**src/rtl/mem_port_arbiter.sv**
```systemverilog
// Shared single-word memory port arbiter for the fetch and data request ports.
// D has priority in IDLE; i_resp is held until the pipeline advances.
module mem_port_arbiter #(
    parameter int WIDTH = 32,
    parameter int BE_W  = WIDTH / 8
) (
    input  logic             clk,
    input  logic             rst,
    input  logic             i_read,
    input  logic [WIDTH-1:0] i_addr,
    output logic [WIDTH-1:0] i_rdata,
    output logic             i_resp,
    input  logic             d_read,
    input  logic             d_write,
    input  logic [WIDTH-1:0] d_addr,
    input  logic [WIDTH-1:0] d_wdata,
    input  logic [BE_W-1:0]  d_byte_enable,
    output logic [WIDTH-1:0] d_rdata,
    output logic             d_resp,
    output logic             mem_read,
    output logic             mem_write,
    output logic [WIDTH-1:0] mem_addr,
    output logic [WIDTH-1:0] mem_wdata,
    output logic [BE_W-1:0]  mem_byte_enable,
    input  logic [WIDTH-1:0] mem_rdata,
    input  logic             mem_resp
);

    typedef enum logic [1:0] {
        IDLE,
        I_WAIT,
        D_WAIT
    } state_t;

    state_t           state;
    logic             i_hold;
    logic             d_done;
    logic [WIDTH-1:0] i_tag;

    logic d_req;
    logic advance;
    logic d_grant;
    logic i_grant;
    logic i_cpl;

    assign d_req   = d_read | d_write;
    assign advance = i_hold & (~d_req | d_resp | d_done);
    assign i_resp  = i_hold;

    // d_done and a live d_resp both mark the current D op as already served
    assign d_grant = (state == IDLE) & d_req & ~d_done & ~d_resp;
    assign i_grant = (state == IDLE) & ~d_grant & i_read & ~i_hold;

    // Fetch data is kept only if the pipeline still wants the same address
    assign i_cpl = (state == I_WAIT) & mem_resp & i_read & (i_addr == i_tag);

    // Arbitration FSM with registered memory-side and response outputs
    always_ff @(posedge clk) begin
        if (rst) begin
            state           <= IDLE;
            i_hold          <= 1'b0;
            d_done          <= 1'b0;
            i_tag           <= '0;
            i_rdata         <= '0;
            d_rdata         <= '0;
            d_resp          <= 1'b0;
            mem_read        <= 1'b0;
            mem_write       <= 1'b0;
            mem_addr        <= '0;
            mem_wdata       <= '0;
            mem_byte_enable <= '0;
        end else begin
            d_resp <= 1'b0;
            i_hold <= (i_hold | i_cpl) & ~advance;
            d_done <= (d_done | d_resp) & ~advance;
            unique case (state)
                IDLE: begin
                    if (d_grant) begin
                        mem_read  <= d_read;
                        mem_write <= d_write;
                        mem_addr  <= d_addr;
                        mem_wdata <= d_wdata;
                        mem_byte_enable <= d_write ? d_byte_enable : '1;
                        state     <= D_WAIT;
                    end else if (i_grant) begin
                        mem_read        <= 1'b1;
                        mem_addr        <= i_addr;
                        mem_byte_enable <= '1;
                        i_tag           <= i_addr;
                        state           <= I_WAIT;
                    end
                end
                I_WAIT: begin
                    if (mem_resp) begin
                        mem_read <= 1'b0;
                        state    <= IDLE;
                        if (i_cpl) begin
                            i_rdata <= mem_rdata;
                        end
                    end
                end
                D_WAIT: begin
                    if (mem_resp) begin
                        mem_read  <= 1'b0;
                        mem_write <= 1'b0;
                        d_resp    <= 1'b1;
                        state     <= IDLE;
                        if (mem_read) begin
                            d_rdata <= mem_rdata;
                        end
                    end
                end
                default: state <= IDLE;
            endcase
        end
    end

endmodule

```
**config.mk**
```make
export PLATFORM = asap7
export DESIGN_NAME = mem_port_arbiter
export DESIGN_NICKNAME = d
export VERILOG_FILES = /design/src/rtl/mem_port_arbiter.sv
export SDC_FILE = /design/constraint.sdc
export NUM_CORES = 1
export LEC_CHECK = 0
export ABC_CLOCK_PERIOD_IN_PS = 345
export BUFFER_PORTS_ARGS = -buffer_cell BUFx4_ASAP7_75t_R
export CAP_MARGIN = 5
export CORE_AREA = 3 3 17 31
export CORNER = TC
export DETAILED_ROUTE_END_ITERATION = 7
export DIE_AREA = 0 0 20 34
export GPL_TIMING_DRIVEN = 0
export PLACE_DENSITY = 0.6
export SYNTH_ARGS = -nofsm -noshare
export SYNTH_HDL_FRONTEND = slang
export SYNTH_SLANG_ARGS = --single-unit
```
**constraint.sdc**
```tcl
# times in ps, capacitances in fF
create_clock -name clk -period 345 [get_ports clk]
set_input_delay 51.75 -clock clk [delete_from_list [all_inputs] [get_ports clk]]
set_output_delay 51.75 -clock clk [all_outputs]
set_load 2 [all_outputs]
```
==> qor.yml <==
clocking:
  cts_resized: 0
  numCtsBuffers: 17
  hold_buffers: 0
  cts_buffer_depth: 2
  cts-htree-levels: 4
  insertion_delay_ps: 81
  cts_setup_buffers: 0
  cts_tree: "done"
  root_buffer: "BUFx8"
  cts.sinks: 171
  clk_pin_slew_ps: 18
global_route:
  grt_pass1_vias: 8812
  grt_usage: 0.07099
  grt_pass1_wl_mm: 5.801
  grt_start_max_net_pins: 19
  overflow: 0
synth:
  netlist_top_cells_area: "DFFHQNx1 (44%), OA211x2 (10%), AO21x1 (7.9%)"
  ys_types: 30
  synth_area_sq_um: 114.5
  syn_avg_cell_area_sq_um: 0.1272
  synth.yosys.warnings: 1
  synth-async-reset-ratio: 0
  synth_common_cells: "DFFHQNx1 (171), INVx1 (144), AO21x1 (104)"
  synth.ff_latch_count: 171
  synth_area_leader_cell: "DFFHQNx1"
  synth_most_common_cell: "DFFHQNx1"
  synthCells: 900
  ys_seq_area_frac: 0.4356
  synth.top_cell.area_share: 0.4356
  syn_nets: 1038
  synth_ff_type: "DFFHQNx1"
floorplan:
  die-area_sq_um: 680.0
  die_w_microns: 20
  io_pins: 274
  core-area_sq_um: 383.7
  start_util: 0.2983
  die_height_microns: 34
  num_rows: 102
flow_run:
  cap_violations: 0
drt:
  via_count: 9226
  drc: 0
  wl_m2_mm: 1.388
  drtIter0Drc: 163
  dr.pass1.iters: 4
  drt_wl_total_mm: 4.096
  vias_per_cell: 6.553
  wl_m4_microns: 630
  wire_per_inst_microns: 2.909
  antenna_left: 0
  m3_length_mm: 1.846
worst_hold_path:
  hold_path_class: "primary input to register"
  whs_path_depth: 2
timing:
  slew_headroom: 0.7461
  fin_crit_sh: 0.9183
  worstMarginPinSlew_ps: 81.24
  fmax_mhz: 3156
  skew_ps: 7.037
  slew_violations: 0
  post-route-min-period_ps: 316.8
  hold_viol_final: 0
  fin_ws_ps: 28.17
  fin_tns_setup_ps: 0
  rsz0062_at_grt: "false"
  setup_viol: 0
power:
  peakVddDrop_mv: 4.033
  p_leak_nw: 155.7
  powerDensity_mw_per_mm2: 11200
place:
  hpwl_mm: 3.386
  port_buffers: 272
  place_congestion: 0.5639
  place_ws_ps: 14.61
layout:
  antenna_cells: 0
  syn2layout_area_growth_pct: 36.54
  drive_above_1_share: 0.5091
  nNetsFinal: 1329
worst_setup_path:
  cp.arrival_ps: 382
  required_ps: 410
  crit_fanout: 10
  endpoint_kind: "register"
  cp-start-kind: "register"
  rr_worst_depth: 6
  crit_type: "register to register"
outcome:
  status: "finished, final reports clean"
-- report_power, final --
group | leakage, nW | switching, mW | internal [mW] | total, mW
combinational | 107 | 0.185 | 0.223 | 0.408
clock | 10.8 | 0.304 | 0.360 | 0.664
sequential | 38.1 | 0.0192 | 0.660 | 0.679
total | 156 | 0.508 | 1.24 | 1.75
-- cell type report --
class	count	area, sq um
flip-flops and latches	171	49.86
multi-input cells	507	52.33
inverters	144	6.299
clock buffers	17	5.307
plain buffers	78	5.978
fillers	1907	227.4
repair buffers	272	27.76
clock inverters	15	2.814
well taps	204	5.949
-- registers in the layout (all words and copies together), names as in the netlist --
register and cells:
d_resp 1, mem_byte_enable 4, mem_addr 32, i_tag 32, i_resp 1, mem_write 1, i_rdata 32, mem_read 1
mem_wdata 32, state 2, d_done 1, d_rdata 32
-- cell usage in the layout (no fill, tap or decap), types with 3 or more instances in the layout --
| cell | instances |
|---|---|
| XNOR2x1 | 5 |
| BUFx4 | 272 |
| DFFHQNx1 | 171 |
| AO32x1 | 32 |
| AND4x1 | 3 |
| BUFx16f | 16 |
| XOR2x2 | 11 |
| INVx8 | 3 |
| OR2x2 | 3 |
| AND5x1 | 32 |
| OR4x1 | 4 |
| BUFx3 | 5 |
| BUFx2 | 70 |
| INVx1 | 144 |
| INVx5 | 4 |
| OA21x2 | 8 |
| NOR2x1 | 36 |
| BUFx6f | 3 |
| OA211x2 | 98 |
| XNOR2x2 | 9 |
| AND3x1 | 5 |
| NAND2x1 | 38 |
| AOI21x1 | 3 |
| AO21x1 | 104 |
| AO21x2 | 30 |
| AND2x2 | 71 |
| OR3x1 | 4 |
-- worst max-delay path, stage by stage (launching register included) --
cell and delay (ps):
DFFHQNx1 58, XOR2x2 45, AND4x1 39, AND3x1 49, BUFx2 41, AND5x1 46, AO21x2 19
-- metal layers --
| layer | track usage | part of all wire | up-vias |
|---|---|---|---|
| M3 | 0.1374 | 0.45 | 541 |
| M7 | 0 | 0 | - |
| M5 | 0.02992 | 0.056 | 2 |
| M1 | - | - | 3640 |
| M6 | 0 | 0 | 0 |
| M2 | 0.1286 | 0.34 | 4914 |
| M4 | 0.05330 | 0.15 | 129 |
-- cell families (layout without fill, tap and decap cells) --
family,count (synthesis),in the layout,synth area share
AO/OA/AOI/OAI,281,281,0.2563
buffers and inverters,222,526,0.1072
AND/OR/NAND/NOR,201,201,0.1652
flip-flops,171,171,0.4356
XOR/XNOR,25,25,0.03566
-- final timing paths --
path,from,end,slack (ps)
worst min register to register,mem_read,mem_read,67
worst max-delay path,i_tag[26],i_rdata[29],28
worst max register to register,i_tag[26],i_rdata[29],28
worst min-delay path,mem_rdata[17],d_rdata[17],9
-- through the flow --
step                instances    util  hold WS (ps)  area, sq um  power [mW]
floorplan                 900       -         63.47        114.5      0.9542
finish                   1408  0.4074         8.903        156.3       1.751
CTS                      1408  0.4074         5.437        156.3       1.768
detailed placement       1376  0.3862         67.18        148.2       1.112
global route             1408  0.4074         5.055        156.3       1.800
global placement         1376  0.3862         65.59        148.2       1.109
Note: power is estimated with default switching activity, not from simulation.
